==> src/rtl/canvas_scanout_if.sv <==
// Canvas read port between the scanout engine and the canvas bitmap memory.
//   readX      : canvas read column (0..H_ACTIVE-1), driven by the scanout
//   readY      : canvas read row (0..V_ACTIVE-1), driven by the scanout
//   pixelState : cell state for readX/readY, returned by the memory
// Modports: master = scanout side, slave = canvas memory side.
interface canvas_scanout_if;
  logic [9:0] readX;
  logic [8:0] readY;
  logic       pixelState;

  modport master (
    output readX,
    output readY,
    input  pixelState
  );

  modport slave (
    input  readX,
    input  readY,
    output pixelState
  );
endinterface

==> src/rtl/canvas_scanout.sv <==
// VGA scanout for the canvas bitmap. Generates pixel-rate timing from the system clock
// through a divider, fetches each visible cell from the canvas and renders it as
// cursor / alive / grid / dead colour, with syncs pipelined in step with the RGB stream.
// Ports:
//   clk, rst             : system clock, synchronous active-high reset
//   canvas               : canvas read port (readX/readY out, pixelState in)
//   cursor_x/y, cursor_en: cursor position in screen pixels and overlay enable
//   vga_r/g/b            : 4-bit colour channels
//   hsync, vsync         : sync outputs, active level SYNC_POL
//   pix_tick             : one-clk strobe per pixel period
//   frame_start          : one-clk pulse when the counters wrap to (0,0)
module canvas_scanout #(
  parameter int unsigned CLK_DIV    = 4,
  parameter int unsigned READ_LAT   = 1,
  parameter int unsigned H_ACTIVE   = 640,
  parameter int unsigned H_FP       = 16,
  parameter int unsigned H_SYNC     = 96,
  parameter int unsigned H_BP       = 48,
  parameter int unsigned V_ACTIVE   = 480,
  parameter int unsigned V_FP       = 10,
  parameter int unsigned V_SYNC     = 2,
  parameter int unsigned V_BP       = 33,
  parameter logic        SYNC_POL   = 1'b0,
  parameter logic [11:0] ALIVE_RGB  = 12'hFFF,
  parameter logic [11:0] DEAD_RGB   = 12'h000,
  parameter logic [11:0] GRID_RGB   = 12'h222,
  parameter logic [11:0] CURSOR_RGB = 12'hF00,
  parameter bit          GRID_EN    = 1'b1
) (
  input  logic                    clk,
  input  logic                    rst,
  canvas_scanout_if.master        canvas,
  input  logic [9:0]              cursor_x,
  input  logic [8:0]              cursor_y,
  input  logic                    cursor_en,
  output logic [3:0]              vga_r,
  output logic [3:0]              vga_g,
  output logic [3:0]              vga_b,
  output logic                    hsync,
  output logic                    vsync,
  output logic                    pix_tick,
  output logic                    frame_start
);

  localparam int unsigned HTotal = H_ACTIVE + H_FP + H_SYNC + H_BP;
  localparam int unsigned VTotal = V_ACTIVE + V_FP + V_SYNC + V_BP;
  localparam int unsigned DivW   = (CLK_DIV > 1) ? $clog2(CLK_DIV) : 1;

  localparam logic [DivW-1:0] DivLast    = DivW'(CLK_DIV - 1);
  localparam logic [9:0]      HLast      = 10'(HTotal - 1);
  localparam logic [8:0]      VLast      = 9'(VTotal - 1);
  localparam logic [9:0]      HActEnd    = 10'(H_ACTIVE);
  localparam logic [8:0]      VActEnd    = 9'(V_ACTIVE);
  localparam logic [9:0]      HSyncFirst = 10'(H_ACTIVE + H_FP);
  localparam logic [9:0]      HSyncLast  = 10'(H_ACTIVE + H_FP + H_SYNC - 1);
  localparam logic [8:0]      VSyncFirst = 9'(V_ACTIVE + V_FP);
  localparam logic [8:0]      VSyncLast  = 9'(V_ACTIVE + V_FP + V_SYNC - 1);

  // The colour stage samples pixelState one full pixel period after the address moves.
  if (CLK_DIV < READ_LAT + 1) begin : g_clk_div_check
    $error("canvas_scanout: CLK_DIV must be at least READ_LAT+1");
  end

  // Divider and raster counters
  logic [DivW-1:0] div_cnt_q, div_cnt_d;
  logic            pix_tick_q;
  logic [9:0]      h_cnt_q, h_cnt_d;
  logic [8:0]      v_cnt_q, v_cnt_d;
  logic            frame_start_q;

  // Cursor latch, refreshed only at frame wrap
  logic [9:0]      cur_x_q;
  logic [8:0]      cur_y_q;
  logic            cur_en_q;

  // Stage 0: address plus the attributes carried alongside it
  logic [9:0]      s0_x_q;
  logic [8:0]      s0_y_q;
  logic            s0_active_q, s0_hs_q, s0_vs_q;

  // Stage 1: pin-facing registers
  logic [11:0]     rgb_q;
  logic            hs_q, vs_q;

  logic            h_wrap, v_wrap, frame_wrap;
  logic            active, hs_now, vs_now;
  logic            cursor_ok, cursor_hit, on_grid;
  logic [11:0]     rgb_d;

  always_comb begin
    div_cnt_d  = (div_cnt_q == DivLast) ? '0 : div_cnt_q + DivW'(1);

    h_wrap     = (h_cnt_q == HLast);
    v_wrap     = (v_cnt_q == VLast);
    frame_wrap = pix_tick_q & h_wrap & v_wrap;

    h_cnt_d = h_cnt_q;
    v_cnt_d = v_cnt_q;
    if (pix_tick_q) begin
      h_cnt_d = h_wrap ? '0 : h_cnt_q + 10'd1;
      if (h_wrap) begin
        v_cnt_d = v_wrap ? '0 : v_cnt_q + 9'd1;
      end
    end

    active = (h_cnt_q < HActEnd) && (v_cnt_q < VActEnd);
    hs_now = ((h_cnt_q >= HSyncFirst) && (h_cnt_q <= HSyncLast)) ? SYNC_POL : ~SYNC_POL;
    vs_now = ((v_cnt_q >= VSyncFirst) && (v_cnt_q <= VSyncLast)) ? SYNC_POL : ~SYNC_POL;

    // An off-screen cursor is latched as disabled so it can never wrap onto the canvas.
    cursor_ok  = (cursor_x < HActEnd) && (cursor_y < VActEnd);
    cursor_hit = cur_en_q && (s0_x_q[9:1] == cur_x_q[9:1]) && (s0_y_q[8:1] == cur_y_q[8:1]);
    on_grid    = GRID_EN && ((s0_x_q[2:0] == 3'd0) || (s0_y_q[2:0] == 3'd0));

    // Blanking is tested first so pixelState is never looked at outside the canvas.
    rgb_d = DEAD_RGB;
    if (!s0_active_q) begin
      rgb_d = 12'h000;
    end else if (cursor_hit) begin
      rgb_d = CURSOR_RGB;
    end else if (canvas.pixelState) begin
      rgb_d = ALIVE_RGB;
    end else if (on_grid) begin
      rgb_d = GRID_RGB;
    end
  end

  always_ff @(posedge clk) begin
    if (rst) begin
      div_cnt_q     <= '0;
      pix_tick_q    <= 1'b0;
      h_cnt_q       <= '0;
      v_cnt_q       <= '0;
      frame_start_q <= 1'b0;
      cur_x_q       <= '0;
      cur_y_q       <= '0;
      cur_en_q      <= 1'b0;
      s0_x_q        <= '0;
      s0_y_q        <= '0;
      s0_active_q   <= 1'b0;
      s0_hs_q       <= ~SYNC_POL;
      s0_vs_q       <= ~SYNC_POL;
      rgb_q         <= '0;
      hs_q          <= ~SYNC_POL;
      vs_q          <= ~SYNC_POL;
    end else begin
      div_cnt_q     <= div_cnt_d;
      pix_tick_q    <= (div_cnt_d == DivLast);
      h_cnt_q       <= h_cnt_d;
      v_cnt_q       <= v_cnt_d;
      frame_start_q <= frame_wrap;
      if (frame_wrap) begin
        cur_x_q  <= cursor_x;
        cur_y_q  <= cursor_y;
        cur_en_q <= cursor_en & cursor_ok;
      end
      if (pix_tick_q) begin
        s0_x_q      <= active ? h_cnt_q : '0;
        s0_y_q      <= active ? v_cnt_q : '0;
        s0_active_q <= active;
        s0_hs_q     <= hs_now;
        s0_vs_q     <= vs_now;
        rgb_q       <= rgb_d;
        hs_q        <= s0_hs_q;
        vs_q        <= s0_vs_q;
      end
    end
  end

  assign canvas.readX = s0_x_q;
  assign canvas.readY = s0_y_q;
  assign vga_r        = rgb_q[11:8];
  assign vga_g        = rgb_q[7:4];
  assign vga_b        = rgb_q[3:0];
  assign hsync        = hs_q;
  assign vsync        = vs_q;
  assign pix_tick     = pix_tick_q;
  assign frame_start  = frame_start_q;

endmodule

==> src/flat_wrapper.sv <==
// flat-port wrapper written by rule: the top's interface ports become plain ports
module canvas_scanout_flat 
#(
  parameter int unsigned CLK_DIV    = 4,
  parameter int unsigned READ_LAT   = 1,
  parameter int unsigned H_ACTIVE   = 640,
  parameter int unsigned H_FP       = 16,
  parameter int unsigned H_SYNC     = 96,
  parameter int unsigned H_BP       = 48,
  parameter int unsigned V_ACTIVE   = 480,
  parameter int unsigned V_FP       = 10,
  parameter int unsigned V_SYNC     = 2,
  parameter int unsigned V_BP       = 33,
  parameter logic        SYNC_POL   = 1'b0,
  parameter logic [11:0] ALIVE_RGB  = 12'hFFF,
  parameter logic [11:0] DEAD_RGB   = 12'h000,
  parameter logic [11:0] GRID_RGB   = 12'h222,
  parameter logic [11:0] CURSOR_RGB = 12'hF00,
  parameter bit          GRID_EN    = 1'b1
)
  (clk, rst, cursor_x, cursor_y, cursor_en, vga_r, vga_g, vga_b, hsync, vsync, pix_tick, frame_start, canvas_readX, canvas_readY, canvas_pixelState);
  canvas_scanout_if canvas_i ();
  input  logic clk;
  input  logic rst;
  input  logic [9:0] cursor_x;
  input  logic [8:0] cursor_y;
  input  logic cursor_en;
  output logic [3:0] vga_r;
  output logic [3:0] vga_g;
  output logic [3:0] vga_b;
  output logic hsync;
  output logic vsync;
  output logic pix_tick;
  output logic frame_start;
  output wire logic [$bits(canvas_i.readX)-1:0] canvas_readX;
  output wire logic [$bits(canvas_i.readY)-1:0] canvas_readY;
  input wire logic [$bits(canvas_i.pixelState)-1:0] canvas_pixelState;
  assign canvas_readX = canvas_i.readX;
  assign canvas_readY = canvas_i.readY;
  assign canvas_i.pixelState = canvas_pixelState;
  canvas_scanout #(.CLK_DIV(CLK_DIV), .READ_LAT(READ_LAT), .H_ACTIVE(H_ACTIVE), .H_FP(H_FP), .H_SYNC(H_SYNC), .H_BP(H_BP), .V_ACTIVE(V_ACTIVE), .V_FP(V_FP), .V_SYNC(V_SYNC), .V_BP(V_BP), .SYNC_POL(SYNC_POL), .ALIVE_RGB(ALIVE_RGB), .DEAD_RGB(DEAD_RGB), .GRID_RGB(GRID_RGB), .CURSOR_RGB(CURSOR_RGB), .GRID_EN(GRID_EN)) u_core (.clk(clk), .rst(rst), .canvas(canvas_i), .cursor_x(cursor_x), .cursor_y(cursor_y), .cursor_en(cursor_en), .vga_r(vga_r), .vga_g(vga_g), .vga_b(vga_b), .hsync(hsync), .vsync(vsync), .pix_tick(pix_tick), .frame_start(frame_start));
endmodule
==> config.mk <==
export PLATFORM = ihp-sg13g2
export DESIGN_NAME = canvas_scanout_flat
export DESIGN_NICKNAME = d
export VERILOG_FILES = /design/src/rtl/canvas_scanout_if.sv /design/src/rtl/canvas_scanout.sv /design/src/flat_wrapper.sv
export SDC_FILE = /design/constraint.sdc
export NUM_CORES = 1
export LEC_CHECK = 0
export BUFFER_PORTS_ARGS = -buffer_cell sg13g2_buf_2
export CAP_MARGIN = 20
export CORE_UTILIZATION = 30
export CTS_BUF_LIST = sg13g2_buf_8 sg13g2_buf_16
export CTS_CLUSTER_DIAMETER = 80
export CTS_CLUSTER_SIZE = 4
export DETAILED_ROUTE_END_ITERATION = 12
export PLACE_DENSITY_LB_ADDON = 0.2
export REMOVE_ABC_BUFFERS = 1
export SLEW_MARGIN = 20
export SYNTH_ARGS = -nofsm -noshare
export SYNTH_HDL_FRONTEND = slang
export SYNTH_SLANG_ARGS = --single-unit
export TNS_END_PERCENT = 30
==> constraint.sdc <==
create_clock -name clk -period 1.7 [get_ports clk]
set_clock_uncertainty 0.05 [all_clocks]
set_input_delay 0.085 -clock clk [delete_from_list [all_inputs] [get_ports clk]]
set_output_delay 0.085 -clock clk [all_outputs]
set_load 0.01 [all_outputs]
# Yosys cells after proc, flatten, opt, wreduce, memory -nomap -nowiden
# Index checks and enable logic that the tools add are counted.
[totals] reg_bits=79 latch_bits=0 ramBits=0 romBits=0 inputBits=23 word_cells=57 memories=0
[classes] add_sub_neg=3 n_mul=0 n_div=0 order_cmp=8 eq_ne=6 shift=0 mux=11 bitwise=3 n_reduce_logical=10
[op_table] cell="$mux W12" n=3
[op_table] cell="$mux W10" n=3
[op_table] cell="$lt A10 B10 Y1 const B" n=2
[op_table] cell="$lt A9 B9 Y1 const B" n=2
[op_table] cell="$mux W9" n=2
[op_table] cell="$add A10 B1 Y10 const B" n=1
[op_table] cell="$eq A10 B10 Y1 const B" n=1
[op_table] cell="$ge A10 B10 Y1 const B" n=1
[op_table] cell="$le A10 B10 Y1 const B" n=1
[op_table] cell="$add A9 B1 Y9 const B" n=1
[op_table] cell="$eq A9 B4 Y1 const B" n=1
[op_table] cell="$eq A9 B9 Y1" n=1
[op_table] cell="$ge A9 B9 Y1 const B" n=1
[op_table] cell="$le A9 B9 Y1 const B" n=1
[op_table] cell="$eq A8 B8 Y1" n=1
[op_table] cell="$logic_and A1 B1 Y1" n=6
[op_table] cell="$logic_not A3 Y1" n=2
[op_table] cell="$eq A2 B2 Y1 const B" n=2
[op_table] cell="$and A1 B1 Y1" n=3
[op_table] cell="$add A2 B1 Y2 const B" n=1
[op_table] cell="$mux W1" n=2
[op_table] cell="$mux W2" n=1
[op_table] cell="$reduce_and A2 Y1" n=1
[op_table] cell="$logic_or A1 B1 Y1" n=1

# Depth between registers and ports, before layout
# Gate-level depths: netlist of the first run.
[logic_depth] ltp_word=6 mapped_depth=7

# Worst setup path before layout of the first run
# OpenSTA, ideal clock, no wires.
[synth_timing] kind="register to register" startpoint="reg u_core.pix_tick_q, in the netlist u_core.pix_tick" endpoint="reg u_core.cur_x_q[6]" t_arrival_ns=1.044 required_time_ns=1.522 slack_ns=0.479 path_stages_with_launch=8 path_cell_list="dfrbpq_1 -> and4_2 -> and3_2 -> and4_1 -> buf_8 -> buf_16 -> nand2_2 -> a21oi_2"
[synth_via] elab_chain_len=2
[synth_lines] item="from (decl)" line_no="canvas_scanout.sv:66" source="logic pix_tick_q;"
[synth_lines] item="from (signal assigned)" line_no="canvas_scanout.sv:148" source="pix_tick_q <= (div_cnt_d == DivLast);"
[synth_lines] item="$and A1 B1 Y1 (2 in series)" line_no="canvas_scanout.sv:95" source="frame_wrap = pix_tick_q & h_wrap & v_wrap;"
[synth_lines] item="to (signal assigned)" line_no="canvas_scanout.sv:153" source="cur_x_q <= cursor_x;"
[synth_lines] item="to (decl)" line_no="canvas_scanout.sv:72" source="logic [9:0] cur_x_q;"
# No other way between the ends.
# A chain may end at the register's enable or synchronous reset.

# Worst setup path after layout of the first run
[layout_timing] startpoint="reg u_core.h_cnt_q[0]" endpoint="reg u_core.cur_y_q[3]"
[layout_via] elab_chain_len=3
[layout_lines] item="from (decl)" line_no="canvas_scanout.sv:67" source="logic [9:0] h_cnt_q, h_cnt_d;"
[layout_lines] item="from (signal assigned)" line_no="canvas_scanout.sv:149" source="h_cnt_q <= h_cnt_d;"
[layout_lines] item="$eq A10 B10 Y1" line_no="canvas_scanout.sv:93" source="h_wrap = (h_cnt_q == HLast);"
[layout_lines] item="$and A1 B1 Y1 (2 in series)" line_no="canvas_scanout.sv:95"
[layout_lines] item="to (signal assigned)" line_no="canvas_scanout.sv:154" source="cur_y_q <= cursor_y;"
[layout_lines] item="to (decl)" line_no="canvas_scanout.sv:73" source="logic [8:0] cur_y_q;"
# No other way between the ends.

==> results.json, run 1 <==
{
  "status": "finished with violations",
  "violations": "fanout limit",
  "portBuffers": 55,
  "drive_above_1_share_pct": 22.3,
  "synthTopCellsByArea": "dfrbpq_1, nor2_1, xnor2_1",
  "synth_ff_type": "dfrbpq_1",
  "synth-seq-cells": 69,
  "holdCritPathClass": "reg2reg",
  "maxSlewViolCount": 0,
  "drt-metal2-wl_um": 6330,
  "postCtsResizedCells": 0,
  "postCtsSetupRepairBufs": 0,
  "grt_pass1_vias": 2945,
  "synth_cell_type_count": 34,
  "boundaryPins": 58,
  "grt_max_degree": 17,
  "gr-total-overflow": 0,
  "max_slew_margin_pct": 89.7,
  "pre_cts_slack_ps": 230,
  "clock_path_buffers": 2,
  "r2r_end": "u_core.cur_y_q[3]",
  "max_freq_mhz": 681,
  "r2r_cells": 6,
  "synthesis.area_sq_mm": 0.00622,
  "synth_area_leader_cell": "dfrbpq_1",
  "fp.dieW_um": 179,
  "synth.most_common_cell": "dfrbpq_1",
  "dr_total_vias": 2635,
  "drtIter0Drc": 68,
  "setup_tns_ps": 0,
  "ant_nets": 0,
  "holdCritStartpoint": "u_core.div_cnt_q[1]",
  "worstMarginPinSlew_ps": 259,
  "hold-path-endpoint": "u_core.pix_tick",
  "syn_avg_cell_area_sq_um": 18.6,
  "clockRootBuffer": "buf_8",
  "fp-row-count": 37,
  "insertion_delay_ps": 290,
  "yosys_warnings": 1,
  "p_leak_uw": 0.787,
  "reg2reg_setup_slack_ps": 230,
  "cap_viol_max_count": 0,
  "holdBufCountCts": 20,
  "grt_pass1_wl_um": 19200,
  "finalHoldViolCount": 0,
  "die_h_um": 179,
  "cts_tree": "built",
  "drc_errors": 0,
  "via_per_inst": 5.20,
  "wl_metal3_um": 5570,
  "cts_buffers": 17,
  "finalPower_uw": 4330,
  "vdd_drop_max_uv": 6120,
  "cts_sinks": 69,
  "setup_viol": 0,
  "drv_fanout": 1,
  "required_ps": 1820,
  "areaGrowthSynthToFinish_pct": 32.3,
  "wl_per_cell_um": 23.7,
  "h-tree-depth": 4,
  "power_density_mw_per_mm2": 526,
  "wl_metal4_um": 119,
  "worstHoldPathCells": 1,
  "num_antenna_cells": 0,
  "reg2reg_from": "u_core.h_cnt_q[0]",
  "firstDrtPassIters": 6,
  "finalCritPeriodShare_pct": 86.4,
  "crit_arrival_ps": 1580,
  "synth_cells": 335,
  "gp_congestion": 0.478,
  "initial_core_util_pct": 31.0,
  "grt_use_total_pct": 5.41,
  "place_hpwl_um": 9320,
  "ys_top_cells_by_count": "dfrbpq_1, nor2_1, nand2_1",
  "layout_setup_ws_ps": 231,
  "die-area_sq_mm": 0.0320,
  "antenna_found_initial": 0,
  "wl_um": 12000,
  "path_class": "reg2reg",
  "crit_path_start_kind": "register",
  "design.core.area_sq_mm": 0.0201,
  "taps": 0,
  "cp_max_fo": 6,
  "rsz0062_at_grt": "no",
  "synth_top_area_share_pct": 54.4,
  "layout_min_cycle_time_ps": 1470,
  "clk_pin_slew_ps": 30,
  "nets": 521,
  "seq_area_frac_synth_pct": 54.4,
  "endpoint_kind": "register"
}
registers in the layout, summed over array words and instances, names as in the netlist:
name	cells
u_core.s0_active_q	1
u_core.rgb_q	4
u_core.canvas.readX	10
u_core.div_cnt_q	2
u_core.vsync	1
u_core.pix_tick	1
u_core.canvas.readY	9
u_core.v_cnt_q	9
u_core.cur_en_q	1
u_core.frame_start	1
u_core.h_cnt_q	10
u_core.cur_y_q	8
u_core.s0_hs_q	1
u_core.hsync	1
u_core.cur_x_q	9
u_core.s0_vs_q	1
worst max-delay path by stage:
| stage | from | end | slack [ps] | cells past startpoint |
|---|---|---|---|---|
| 2_1_floorplan | u_core.pix_tick | u_core.cur_en_q | -30 | 5 |
| 3_3_place_gp | u_core.h_cnt_q[0] | u_core.cur_y_q[3] | 240 | 6 |
| 3_5_place_dp | u_core.h_cnt_q[2] | u_core.cur_y_q[3] | 230 | 6 |
| 4_1_cts | u_core.h_cnt_q[2] | u_core.cur_y_q[3] | 210 | 6 |
| 5_1_grt | u_core.h_cnt_q[0] | u_core.cur_y_q[3] | 60 | 6 |
| 6_report | u_core.h_cnt_q[0] | u_core.cur_y_q[3] | 230 | 6 |
metrics by stage:
stage / cell area [sq um] / cells / hold slack (ps) / utilization (%)
6_report: 8230 / 507 / 228 / 41.0
5_1_grt: 8230 / 507 / 242 / 41.0
2_1_floorplan: 6380 / 375 / 84.9 / -
4_1_cts: 8230 / 507 / 228 / 41.0
3_5_place_dp: 7090 / 459 / 211 / 35.3
3_3_place_gp: 7090 / 459 / 211 / 35.3
cells by family (layout without fill, tap and decap cells):
logic type	count (synthesis)	after routing	share of synthesized area, %
AND/OR/NAND/NOR	148	148	21.7
multiplexers	2	2	0.584
AO/OA/AOI/OAI	49	49	9.24
other	1	69	0.117
flip-flops	69	69	54.4
buffers and inverters	30	134	5.54
XOR/XNOR	36	36	8.40
metal layers:
layer | part of all wire (%) | GRT usage [%] | vias up
Metal1 | - | - | 1464
Metal4 | 0.99 | 0 | 0
Metal2 | 53 | 13.1 | 1142
Metal5 | 0 | 0 | -
Metal3 | 46 | 8.98 | 29
worst max-delay path, cell delays in order (launching register included):
cell      delay [ps]
dfrbpq_1         220
and4_2           220
and3_2           200
and4_1           260
buf_1            230
nand2_2           90
a21oi_2           70
layout by cell type, fill, tap and decap left out, types with 10 or more instances in the layout:
cell,instances
dfrbpq_1,69
tiehi,69
buf_2,57
nor2_1,41
nand2_1,30
buf_1,27
a22oi_1,21
xnor2_1,20
dlygate4sd3_1,20
nand2_2,17
a21oi_2,17
xor2_1,16
buf_16,16
nand4_1,13
inv_1,13
nor3_1,10
cell type report:
type	count	area (sq um)
multi-input combinational	235	2490
tie	69	501
fill	1250	11800
clock inverter	11	59.9
inverter	2	10.9
clock buffer	17	749
sequential	69	3380
timing repair buffer	104	1040
report_power, final:
part,internal [uW],total [uW],switching [uW]
clock,1420,2010,589
combinational,49.9,114,63.9
sequential,2200,2200,3.81
total,3670,4330,656
Note: power is estimated with default switching activity, not from simulation.
==> run 2: changes to the inputs <==
Settings changed: CELL_PAD_IN_SITES_DETAIL_PLACEMENT from default to 0, CELL_PAD_IN_SITES_GLOBAL_PLACEMENT from default to 1, CORE_MARGIN from default to 24.
==> results.json, run 2 (same netlist as run 1, synthesis figures left out) <==
{
  "crit_arrival_ps": 1600,
  "p_switching_uw": 653,
  "wl_metal3_um": 5800,
  "insertion_delay_ps": 290,
  "cts_buffers": 17,
  "cp_slowest_cell": "and4_1",
  "design.core.area_sq_mm": 0.0201,
  "worstHoldPathCells": 1,
  "grt_pass1_wl_um": 19400,
  "dr_total_vias": 2613,
  "endpoint_kind": "register",
  "p_int_uw": 3670,
  "setup_viol": 0,
  "gp_congestion": 0.530,
  "seqPwrFrac_pct": 50.9,
  "fp-row-count": 37,
  "h-tree-depth": 4,
  "cap_viol_max_count": 0,
  "portBuffers": 55,
  "drv_fanout": 1,
  "worstMarginPinSlew_ps": 275,
  "critPathMaxStageDelay_ps": 350,
  "firstDrtPassIters": 4,
  "via_per_inst": 5.18,
  "layout_min_cycle_time_ps": 1490,
  "antenna_found_initial": 0,
  "wl_per_cell_um": 24.5,
  "wl_metal4_um": 63,
  "clk_pin_slew_ps": 30,
  "path_class": "reg2reg",
  "grt_max_degree": 17,
  "cp_max_fo": 7,
  "placed_area_sq_mm": 0.00711,
  "nets": 518,
  "comb_power_share_pct": 2.6,
  "crit_path_start_kind": "register",
  "vdd_drop_max_uv": 5810,
  "power_density_mw_per_mm2": 524,
  "r2r_cells": 6,
  "taps": 0,
  "initial_core_util_pct": 31.0,
  "die-area_sq_mm": 0.0369,
  "die_h_um": 192,
  "p_leak_uw": 0.784,
  "switching_share_pct": 15.1,
  "areaGrowthSynthToFinish_pct": 32.7,
  "clock_path_buffers": 2,
  "clockRootBuffer": "buf_8",
  "cts_tree": "built",
  "wl_um": 12400,
  "drtIter0Drc": 87,
  "grt_use_total_pct": 4.77,
  "required_ps": 1810,
  "clockPowerShare_pct": 46.5,
  "violations": "fanout limit",
  "finalHoldViolCount": 0,
  "fp.dieW_um": 192,
  "max_freq_mhz": 671,
  "fin_area_sq_mm": 0.00825,
  "num_antenna_cells": 0,
  "layout_common_cells": "dfrbpq_1, tiehi, buf_2, nor2_1, nand2_1",
  "holdCritPathClass": "reg2reg",
  "grt_pass1_vias": 2885,
  "finalCritPeriodShare_pct": 87.7,
  "path_cells": "and4_2, and3_2, and4_1, buf_1, nand2_2, a21oi_2",
  "max_slew_margin_pct": 89.0,
  "drive_above_1_share_pct": 23.0,
  "boundaryPins": 58,
  "place_hpwl_um": 9600,
  "rsz0062_at_grt": "no",
  "setup_tns_ps": 0,
  "status": "finished with violations",
  "ant_nets": 0,
  "holdWs_ps": 220,
  "drc_errors": 0,
  "maxSlewViolCount": 0,
  "cts_sinks": 69,
  "gr-total-overflow": 0,
  "drt-metal2-wl_um": 6490,
  "final_util_pct": 41.1
}
==> run 2: cell type report <==
class / count / area [sq um]
Sequential cell: 69 / 3380
Tie cell: 69 / 501
Clock buffer: 17 / 749
Inverter: 2 / 10.9
Fill cell: 1254 / 11800
Timing Repair Buffer: 101 / 1060
Clock inverter: 11 / 59.9
Multi-Input combinational cell: 235 / 2490
==> run 2: critical path, delay by kind of cell (launching register included) <==
kind	cells	cell delay (ps)
flops	1	230
simple gates	4	840
compound gates	1	70
buf+inv	1	160
==> run 2: repair_timing <==
item	CTS	global route
hold buffers	20	0
setup buffers	0	0
gates resized for setup	0	0
endpoints found under the hold margin	25	0
==> run 2: per-stage QoR <==
stage | instances | setup WS (ps) | power (uW)
floorplan | 375 | -29.5 | 2250
global placement | 456 | 205 | 2300
detailed placement | 456 | 210 | 2300
CTS | 504 | 200 | 4360
global route | 504 | 103 | 4450
finish | 504 | 210 | 4320
==> run 2: worst paths after layout <==
check | from | endpoint | slack (ps)
hold / removal | u_core.div_cnt_q[0] | u_core.div_cnt_q[0] | 220
hold reg to reg | u_core.div_cnt_q[0] | u_core.div_cnt_q[0] | 220
setup / recovery | u_core.pix_tick | u_core.cur_x_q[8] | 210
setup reg to reg | u_core.pix_tick | u_core.cur_x_q[8] | 210
==> run 2: power by group through the flow <==
stage,Combinational [uW],Sequential [uW],Clock [uW]
after floorplan,28.8,2220,0
after global routing,128,2200,2120
after CTS,114,2200,2050
final,114,2200,2010
after global placement,85.1,2220,0
after detailed placement,85.2,2220,0
==> run 2: metal layers <==
layer	GRT usage, %	vias up	share of wire (%)
Metal3	8.17	28	47
Metal4	0	2	0.51
Metal5	0	-	0.040
Metal1	-	1459	-
Metal2	11.2	1124	52
